--- src/rtl/reg_bank_arbiter.sv ---
// Two-requester register bank with a one-cycle grant FSM (IDLE -> GRANT_x -> IDLE).
// Define REG_BANK_ARB_RR_EN for round-robin tie-break; default build gives requester A fixed priority.
module reg_bank_arbiter #(
    parameter int DATA_W = 8,
    parameter int ADDR_W = 2
) (
    input  logic              clk,
    input  logic              rst,
    input  logic              req_a,
    input  logic              req_b,
    input  logic              we_a,
    input  logic              we_b,
    input  logic [ADDR_W-1:0] addr_a,
    input  logic [ADDR_W-1:0] addr_b,
    input  logic [DATA_W-1:0] wdata_a,
    input  logic [DATA_W-1:0] wdata_b,
    output logic              ack_a,
    output logic              ack_b,
    output logic [DATA_W-1:0] rdata_a,
    output logic [DATA_W-1:0] rdata_b,
    output logic              busy,
    output logic [1:0]        state_dbg,
    output logic              last_grant_dbg
);

    localparam int NREG = 1 << ADDR_W;

    localparam logic [1:0] IDLE    = 2'd0;
    localparam logic [1:0] GRANT_A = 2'd1;
    localparam logic [1:0] GRANT_B = 2'd2;

    localparam logic LG_A = 1'b0;
    localparam logic LG_B = 1'b1;

    // Handshake: a requester holds req/we/addr/wdata until its one-cycle ack;
    // req still high in the cycle after ack counts as a fresh request.
    logic [1:0]        state;
    logic [1:0]        state_nxt;
    logic              last_grant;
    logic [DATA_W-1:0] regs [NREG];

    always_comb begin
        state_nxt = IDLE;
        if (state == IDLE) begin
            if (req_a && req_b) begin
`ifdef REG_BANK_ARB_RR_EN
                state_nxt = (last_grant == LG_A) ? GRANT_B : GRANT_A;
`else
                state_nxt = GRANT_A;
`endif
            end else if (req_a) begin
                state_nxt = GRANT_A;
            end else if (req_b) begin
                state_nxt = GRANT_B;
            end
        end
    end

    // Read data is captured on the edge entering the grant so it is valid alongside ack.
    always_ff @(posedge clk or posedge rst) begin
        if (rst) begin
            state      <= IDLE;
            last_grant <= LG_B;
            rdata_a    <= '0;
            rdata_b    <= '0;
            for (int i = 0; i < NREG; i++) begin
                regs[i] <= '0;
            end
        end else begin
            state <= state_nxt;
            if (state_nxt == GRANT_A) begin
                last_grant <= LG_A;
                if (!we_a) begin
                    rdata_a <= regs[addr_a];
                end
            end
            if (state_nxt == GRANT_B) begin
                last_grant <= LG_B;
                if (!we_b) begin
                    rdata_b <= regs[addr_b];
                end
            end
            if (state == GRANT_A && we_a) begin
                regs[addr_a] <= wdata_a;
            end
            if (state == GRANT_B && we_b) begin
                regs[addr_b] <= wdata_b;
            end
        end
    end

    assign ack_a          = (state == GRANT_A);
    assign ack_b          = (state == GRANT_B);
    assign busy           = (state != IDLE);
    assign state_dbg      = state;
    assign last_grant_dbg = last_grant;

endmodule
--- config.mk ---
export PLATFORM = asap7
export DESIGN_NAME = reg_bank_arbiter
export DESIGN_NICKNAME = d
export VERILOG_FILES = /design/src/rtl/reg_bank_arbiter.sv
export SDC_FILE = /design/constraint.sdc
export NUM_CORES = 1
export LEC_CHECK = 0
export BUFFER_PORTS_ARGS = -buffer_cell BUFx2_ASAP7_75t_R
export CELL_PAD_IN_SITES_DETAIL_PLACEMENT = 0
export CELL_PAD_IN_SITES_GLOBAL_PLACEMENT = 2
export CORE_MARGIN = 2
export CORE_UTILIZATION = 25
export CORNER = TC
export CTS_CLUSTER_DIAMETER = 25
export CTS_CLUSTER_SIZE = 40
export DETAILED_ROUTE_END_ITERATION = 10
export PLACE_DENSITY = 0.64
export SLEW_MARGIN = 25
export SYNTH_ARGS = -nofsm -noshare
export SYNTH_HDL_FRONTEND = slang
export SYNTH_SLANG_ARGS = --single-unit
--- constraint.sdc ---
# times in ps, capacitances in fF
create_clock -name clk -period 280 [get_ports clk]
set_input_delay 14 -clock clk [delete_from_list [all_inputs] [get_ports clk]]
set_output_delay 14 -clock clk [all_outputs]
set_load 2 [all_outputs]
==> run summary, run 1 <==
CRITICAL PATH
------------------------------------------------------------------------------------------
Worst Path Max Fanout .......................................................           16
Reg-to-Reg End ..............................................................      regs[7]
R2r worst-path depth ........................................................            5
Startpoint type of the worst setup path .....................................     register
Beginning of the worst register-to-register path ............................ state_dbg[1]
Startpoint-to-endpoint class of the critical path ...........................      reg2reg
Critical path endpoint category .............................................     register
Worst R2R Setup Slack .......................................................        17 ps
CP Data Required Time .......................................................       327 ps
Worst EP arrival ............................................................       310 ps

STA
------------------------------------------------------------------------------------------
Worst-Margin Slew ...........................................................     119.8 ps
Worst-case hold slack .......................................................     6.870 ps
Final Slew Violations .......................................................            0
Final period utilization ....................................................       93.81%
Achievable clock frequency ..................................................     3807 MHz
Hold Violations, Final ......................................................            0
Minimum clock period after layout ...........................................     262.7 ps
Finish-stage setup viols ....................................................            0
Final setup TNS .............................................................         0 ps
Setup skew after layout .....................................................     3.494 ps
Headroom to the max-slew limit ..............................................       62.57%
Setup repair after global routing missed its margin .........................        false

FINAL LAYOUT
------------------------------------------------------------------------------------------
Count of antenna diodes in the layout .......................................            0
Design area .................................................................    57.69 um2
Most common cell after layout, fill and taps aside ..........................        BUFx2
Nets ........................................................................          487
Area growth from synthesis to layout ........................................       24.12%
Fraction of final layout cells with drive strength greater than 1 ...........       41.77%
Most frequent cells in the layout ........................................... 90 x BUFx2, 51 x DFFASRHQNx1, 51 x TIEHIx1
Number of inserted filler cells in the final layout .........................          887

YOSYS
------------------------------------------------------------------------------------------
Post-Synthesis Cells ........................................................          326
Synth Cell Area .............................................................    46.48 um2
Synth unique cells ..........................................................           28
Register bit count reported by yosys ........................................           51
Synthesized area per cell ...................................................   0.1426 um2
Share of synthesized area occupied by flip-flops and latches ................       41.59%
Count of warnings emitted by yosys ..........................................            1

POWER AND IR DROP
------------------------------------------------------------------------------------------
Psw .........................................................................    0.2559 mW
Int Pwr .....................................................................    0.5208 mW
Total power consumption of the routed design ................................    0.7767 mW
Clock network fraction of total power .......................................        16.7%
IR drop worst, VDD ..........................................................     2.521 mV
Power share of the combinational group ......................................        38.1%
Total power per unit cell area .............................................. 13,460 nW/um2
Sequential Power Share ......................................................        45.2%
Switching power as a share of total power ...................................       32.94%
Leakage power total .........................................................     38.60 nW

DIE
------------------------------------------------------------------------------------------
Standard-cell row count .....................................................           49
Starting density of the core ................................................       25.92%
Die width ...................................................................     17.64 um
Placeable Area ..............................................................    179.3 um2
DIE HEIGHT ..................................................................     17.64 um
Die footprint ...............................................................    311.0 um2
# IOs .......................................................................           48

ROUTING
------------------------------------------------------------------------------------------
Avg WL per Cell .............................................................     2.152 um
Number of search-and-repair iterations in the first detailed-routing pass ...            2
# DRC .......................................................................            0
Ratio of routed vias to standard cells ......................................        6.400
Final ANT Viol Nets .........................................................            0
Detailed-route wire length ..................................................      1205 um
DR iter-0 viols .............................................................           37
Count of vias placed by the detailed router .................................        3,584

CTS
------------------------------------------------------------------------------------------
Worst-skew pair later-pin latency ...........................................        60 ps
Clock edge transition at the registers on the reported setup and hold paths .        27 ps
TritonCTS clock tree ........................................................        built
CTS buffer count ............................................................            5
Sink Count ..................................................................           51
Htree depth .................................................................            2
CTS root buffer .............................................................        BUFx4
CTS Buffer Depth ............................................................            2

PLACEMENT
------------------------------------------------------------------------------------------
HPWL after detailed placement ...............................................     905.4 um
Placed cell areas ...........................................................    53.38 um2
Routability-driven placement congestion ratio ...............................       0.5656
Count of buffers from port buffering ........................................           47

GRT
------------------------------------------------------------------------------------------
GRT Util Overall ............................................................       4.740%
Number of global-route vias before repair ...................................        3,188
Sum of overflow across all layers after global routing ......................            0
Wire length of the first global-routing pass ................................      1837 um
Largest net degree at the start of global routing ...........................           33

WORST HOLD PATH
------------------------------------------------------------------------------------------
Startpoint of the lowest-slack hold path ....................................   wdata_b[5]
Hold depth ..................................................................            4
Hold Crit Class .............................................................       in2reg
Endpoint, Worst Hold ........................................................     regs[21]

RUN
------------------------------------------------------------------------------------------
Max capacitance violation total .............................................            0

STATUS
------------------------------------------------------------------------------------------
Status ...................................................................... complete, no violations

area by class of cell:
class	count	area, um2	area share, %
multi-input combinational	211	22.77	39.47
sequential	51	19.33	33.51
timing repair buffer	99	7.538	13.07
tap	98	2.858	4.953
tie	51	2.231	3.867
inverter	42	2.027	3.513
clock buffer	8	0.9331	1.617
cell usage after synthesis:
library cell,instances,area share [%]
INVx1,39,3.7
OR3x1,17,3.2
BUFx2,9,1.4
AND3x1,1,0.19
AND5x1,4,1.0
NOR2x1,28,5.3
OA21x2,16,3.5
TIEHIx1,1,0.094
AND4x1,1,0.22
BUFx4f,1,0.25
OA22x2,26,8.2
BUFx3,5,0.94
NAND3x1,1,0.35
BUFx6f,4,1.3
AO22x1,3,0.85
AO21x1,29,5.5
DFFASRHQNx1,51,42
AO221x1,3,0.94
AND5x2,4,2.5
NAND2x1,36,6.8
INVx11,1,0.41
OA211x2,32,8.0
OR5x1,2,0.50
NOR3x1,3,1.0
INVx2,2,0.25
AND2x2,4,0.75
BUFx12f,2,1.1
AOI21x1,1,0.25
through the flow:
step                      instances  utilization, %  worst slack (ps)
final                           560           32.17             17.34
after global routing            560           32.17             9.927
after CTS                       557           31.99             9.177
after detailed placement        507           29.77             29.84
after global placement          507           29.77             32.74
after floorplan                 376               -             44.55
registers in the layout, summed over array words and instances, names as in the netlist:
| register | cells |
|---|---|
| rdata_a | 8 |
| state_dbg | 2 |
| rdata_b | 8 |
| last_grant_dbg | 1 |
| regs | 32 |
how the worst max path moves through the flow:
stage | cells after the start | to | slack (ps) | from
after floorplan | 6 | regs[7] | 45 | state_dbg[0]
after global placement | 4 | regs[8] | 33 | state_dbg[1]
after detailed placement | 4 | regs[9] | 30 | state_dbg[1]
after CTS | 5 | regs[29] | 9 | state_dbg[1]
after global routing | 6 | regs[7] | 10 | state_dbg[0]
final | 5 | regs[7] | 17 | state_dbg[1]
worst max-delay path, cell delays in order, from the launching register on:
cell	delay, ps
DFFASRHQNx1	77
BUFx3	35
AND5x2	64
AO21x1	30
OA22x2	22
BUFx2	17
power groups by stage:
| stage | Combinational (mW) | Clock (mW) | Sequential [mW] |
|---|---|---|---|
| 2_1_floorplan | 0.223 | 0 | 0.349 |
| 3_3_place_gp | 0.276 | 0 | 0.358 |
| 3_5_place_dp | 0.278 | 0 | 0.358 |
| 4_1_cts | 0.299 | 0.133 | 0.351 |
| 5_1_grt | 0.315 | 0.139 | 0.356 |
| 6_report | 0.296 | 0.129 | 0.351 |
timing repair:
action	CTS	global route
resized for setup	0	0
hold buffers	42	0
endpoints found under the hold margin	57	0
setup buffers	0	3
setup endpoints to repair	0	3
per-layer routing:
metal / vias to the layer above / track usage [%] / share of wire [%] / routed length, um
M1: 1363 / - / - / -
M2: 1997 / 11.94 / 45 / 542
M3: 187 / 8.587 / 45 / 542
M4: 37 / 1.238 / 6.6 / 80
M5: 0 / 1.392 / 3.2 / 39
M6: 0 / 0 / 0 / 0
M7: - / 0 / 0 / 0
cell families after synthesis:
family	after synthesis	synth area share [%]
compound gates	110	27.20
buf+inv	63	9.316
flops	51	41.59
other cells	1	0.09410
simple gates	101	21.80
Power figures use the tool's default switching activity.
==> inputs of run 2 (changes only) <==
--- a/config.mk
+++ b/config.mk
@@ -5,7 +5,6 @@
 export SDC_FILE = /design/constraint.sdc
 export NUM_CORES = 1
 export LEC_CHECK = 0
-export BUFFER_PORTS_ARGS = -buffer_cell BUFx2_ASAP7_75t_R
 export CELL_PAD_IN_SITES_DETAIL_PLACEMENT = 0
 export CELL_PAD_IN_SITES_GLOBAL_PLACEMENT = 2
 export CORE_MARGIN = 2
@@ -14,7 +13,9 @@
 export CTS_CLUSTER_DIAMETER = 25
 export CTS_CLUSTER_SIZE = 40
 export DETAILED_ROUTE_END_ITERATION = 10
-export PLACE_DENSITY = 0.64
+export DONT_BUFFER_PORTS = 1
+export PLACE_DENSITY = 0.61
+export RECOVER_POWER = 50
 export SLEW_MARGIN = 25
 export SYNTH_ARGS = -nofsm -noshare
 export SYNTH_HDL_FRONTEND = slang
==> run 2 against run 1 <==
Cell count shrank 3.0%. Sequential power about the same. Largest cell class unchanged. Non-clock buffer count fell by 16. Hold slack lost 1.4 ps. Critical endpoint is now regs[20]. Via count is 1.4% lower. Combinational power fell by 7.8%. Critical path type unchanged. Sequential share of layout area rose by 0.95 points. Critical path depth grew 2. Die area is the same. Final area decreased by 2.8%. Clock skew rose by 0.81 ps. Maximum frequency fell by 5.5%.
==> run summary, run 2 (synthesis results as in run 1) <==
GRT
------------------------------------------------------------------------------------------
Largest net degree at the start of global routing ...........................           49   +48%
Sum of overflow across all layers after global routing ......................            0   unchanged
Number of global-route vias before repair ...................................        3,106   -2.6%
Wire length of the first global-routing pass ................................      1853 um   +0.87%
GRT Util Overall ............................................................       4.866%   +0.13 points

CTS
------------------------------------------------------------------------------------------
Sink Count ..................................................................           51   unchanged
Worst-skew pair later-pin latency ...........................................        61 ps   +2 ps
Htree depth .................................................................            2   unchanged
CTS Buffer Depth ............................................................            2   unchanged
Setup bufs post-CTS .........................................................            0   unchanged
CTS buffer count ............................................................            5   unchanged
TritonCTS clock tree ........................................................        built
CTS root buffer .............................................................        BUFx4
Clock edge transition at the registers on the reported setup and hold paths .        28 ps   about the same

ROUTING
------------------------------------------------------------------------------------------
Detailed-route wire length ..................................................      1234 um   +2.4%
Ratio of routed vias to standard cells ......................................        6.510   +1.7%
Final ANT Viol Nets .........................................................            0   unchanged
M3 layer wire length in the routed design ...................................       556 um   +2.6%
Number of search-and-repair iterations in the first detailed-routing pass ...            3   +1
# DRC .......................................................................            0   unchanged
Avg WL per Cell .............................................................     2.273 um   +5.6%
M2 Wirelength ...............................................................       542 um   unchanged
DR iter-0 viols .............................................................           78   +110%
DR WL M4 ....................................................................        91 um   +14%
Count of vias placed by the detailed router .................................        3,535   -1.4%

CRITICAL PATH
------------------------------------------------------------------------------------------
CP Data Required Time .......................................................       325 ps   -2 ps
Worst path cell trace ....................................................... BUFx6f -> INVx11 -> AND5x1 -> BUFx6f -> AO21x1 -> BUFx2 -> OA22x2
Worst Path Max Fanout .......................................................           10   -6
Startpoint type of the worst setup path .....................................     register
Startpoint-to-endpoint class of the critical path ...........................      reg2reg
Critical path endpoint category .............................................     register
Worst-path cell with the longest stage delay ................................  DFFASRHQNx1
Crit-path max cell delay ....................................................        63 ps   -13 ps
Crit path buffers/inverters .................................................            4   +2
Worst EP arrival ............................................................       323 ps   +13 ps
Kind of cell adding the most delay to the critical path ..................... buffers and inverters
Most numerous cell on the critical path .....................................       BUFx6f

FINAL LAYOUT
------------------------------------------------------------------------------------------
Fraction of final layout cells with drive strength greater than 1 ...........       39.55%   -2.2 points
Count of antenna diodes in the layout .......................................            0   unchanged
Number of flip-flops under the largest register name ........................           32   unchanged
Area growth from synthesis to layout ........................................       20.70%
Most common cell after layout, fill and taps aside ..........................        BUFx2
Most frequent cells in the layout ........................................... 80 x BUFx2, 51 x DFFASRHQNx1, 51 x TIEHIx1
Layout Utilization ..........................................................       31.29%   -0.89 points
Register with the highest flop count ........................................         regs
Number of inserted filler cells in the final layout .........................          896   +1.0%
Biggest registers after layout .............................................. regs: 32 flops, rdata_a: 8 flops, rdata_b: 8 flops
Nets ........................................................................          471   -3.3%

DIE
------------------------------------------------------------------------------------------
Placeable Area ..............................................................    179.3 um2   unchanged
DIE HEIGHT ..................................................................     17.64 um   unchanged
# IOs .......................................................................           48   unchanged
Die footprint ...............................................................    311.0 um2   unchanged
Die width ...................................................................     17.64 um   unchanged
Standard-cell row count .....................................................           49   unchanged
Starting density of the core ................................................       25.92%   unchanged

STA
------------------------------------------------------------------------------------------
Final period utilization ....................................................       99.27%   +5.5 points
Minimum clock period after layout ...........................................     278.0 ps   +15.31 ps
Finish-stage setup viols ....................................................            0   unchanged
Final setup TNS .............................................................         0 ps   unchanged
Setup repair after global routing missed its margin .........................         true
Final Slew Violations .......................................................            0   unchanged
Headroom to the max-slew limit ..............................................       28.57%   -34 points
Worst-case hold slack .......................................................     5.449 ps   -1.421 ps
Hold Violations, Final ......................................................            0   unchanged
Achievable clock frequency ..................................................     3598 MHz   -5.5%
Worst-Margin Slew ...........................................................     228.6 ps   +108.8 ps
Setup skew after layout .....................................................     4.300 ps   +0.8056 ps

PLACEMENT
------------------------------------------------------------------------------------------
Count of buffers from port buffering ........................................            0   -100%
HPWL after detailed placement ...............................................     886.9 um   -2.0%
Routability-driven placement congestion ratio ...............................       0.5524   -2.3%

POWER AND IR DROP
------------------------------------------------------------------------------------------
Leakage power total .........................................................     36.64 nW   -5.1%
IR drop worst, VDD ..........................................................     2.730 mV   +8.3%
Total power per unit cell area .............................................. 13,070 nW/um2   -2.9%
Total power consumption of the routed design ................................    0.7331 mW   -5.6%

STATUS
------------------------------------------------------------------------------------------
Status ...................................................................... complete, no violations

WORST HOLD PATH
------------------------------------------------------------------------------------------
Hold Crit Class .............................................................       in2reg

RUN
------------------------------------------------------------------------------------------
Max capacitance violation total .............................................            0   unchanged

-- run 2: cell count changes in the layout (fill, tap and decap cells not counted) --
cell	before	now
BUFx3	7	2
INVx3	0	1
BUFx8	2	0
BUFx6f	3	2
BUFx2	90	80
-- run 2: through the flow --
step	cells	area (um2)	setup slack, ps
4_1_cts	543	56.18	4.467
6_report	543	56.10	2.033
3_5_place_dp	458	49.83	12.04
3_3_place_gp	458	49.83	14.66
2_1_floorplan	376	48.67	44.55
5_1_grt	543	56.10	-2.169
-- run 2: layer usage --
metal	share of wire, %	vias to the layer above	GRT usage, %
M1	-	1330	-
M2	44	1997	11.71
M3	45	174	8.937
M4	7.4	34	1.812
M5	3.6	0	1.326
M6	0	0	0
M7	0	-	0
-- run 2: area by class of cell --
| class | instances | area [um2] | area share (%) |
|---|---|---|---|
| well taps | 98 | 2.858 | 5.094 |
| clock inverters | 1 | 0.07290 | 0.1299 |
| repair buffers | 83 | 6.226 | 11.10 |
| clock buffers | 6 | 0.5832 | 1.040 |
| flip-flops and latches | 51 | 19.33 | 34.46 |
| inverters | 42 | 2.027 | 3.612 |
| multi-input cells | 211 | 22.77 | 40.59 |
| tie cells | 51 | 2.231 | 3.976 |
-- run 2: final timing paths --
| kind | from | end | slack, ps | depth (start not counted) |
|---|---|---|---|---|
| max | state_dbg[0] | regs[20] | 2 | 7 |
| min | addr_b[0] | regs[2] | 5 | 3 |
| max reg2reg | state_dbg[0] | regs[20] | 2 | 7 |
| min reg2reg | regs[22] | regs[22] | 72 | 2 |
| max in group asynchronous | rst | regs[8] | 137 | 7 |
| min in group asynchronous | rst | rdata_b[7] | 14 | 6 |
-- run 2: what timing repair did --
item | 4_1_cts | 5_1_grt
endpoints found under the hold margin | 102 | 0
setup endpoints to repair | 0 | 5
hold buffers | 78 | 0
resized for setup | 0 | 0
-- run 2: worst register-to-register path: stages (launching register included) --
cell and delay [ps]:
DFFASRHQNx1 63, BUFx6f 29, INVx11 16, AND5x1 60, BUFx6f 34, AO21x1 23
BUFx2 18, OA22x2 21
-- run 2: report_power, final --
part	leakage (nW)	total [mW]	switching [mW]	internal, mW
sequential	9.25	0.352	0.0569	0.295
clock	0.742	0.109	0.0710	0.0377
combinational	26.6	0.273	0.118	0.155
total	36.6	0.733	0.245	0.488
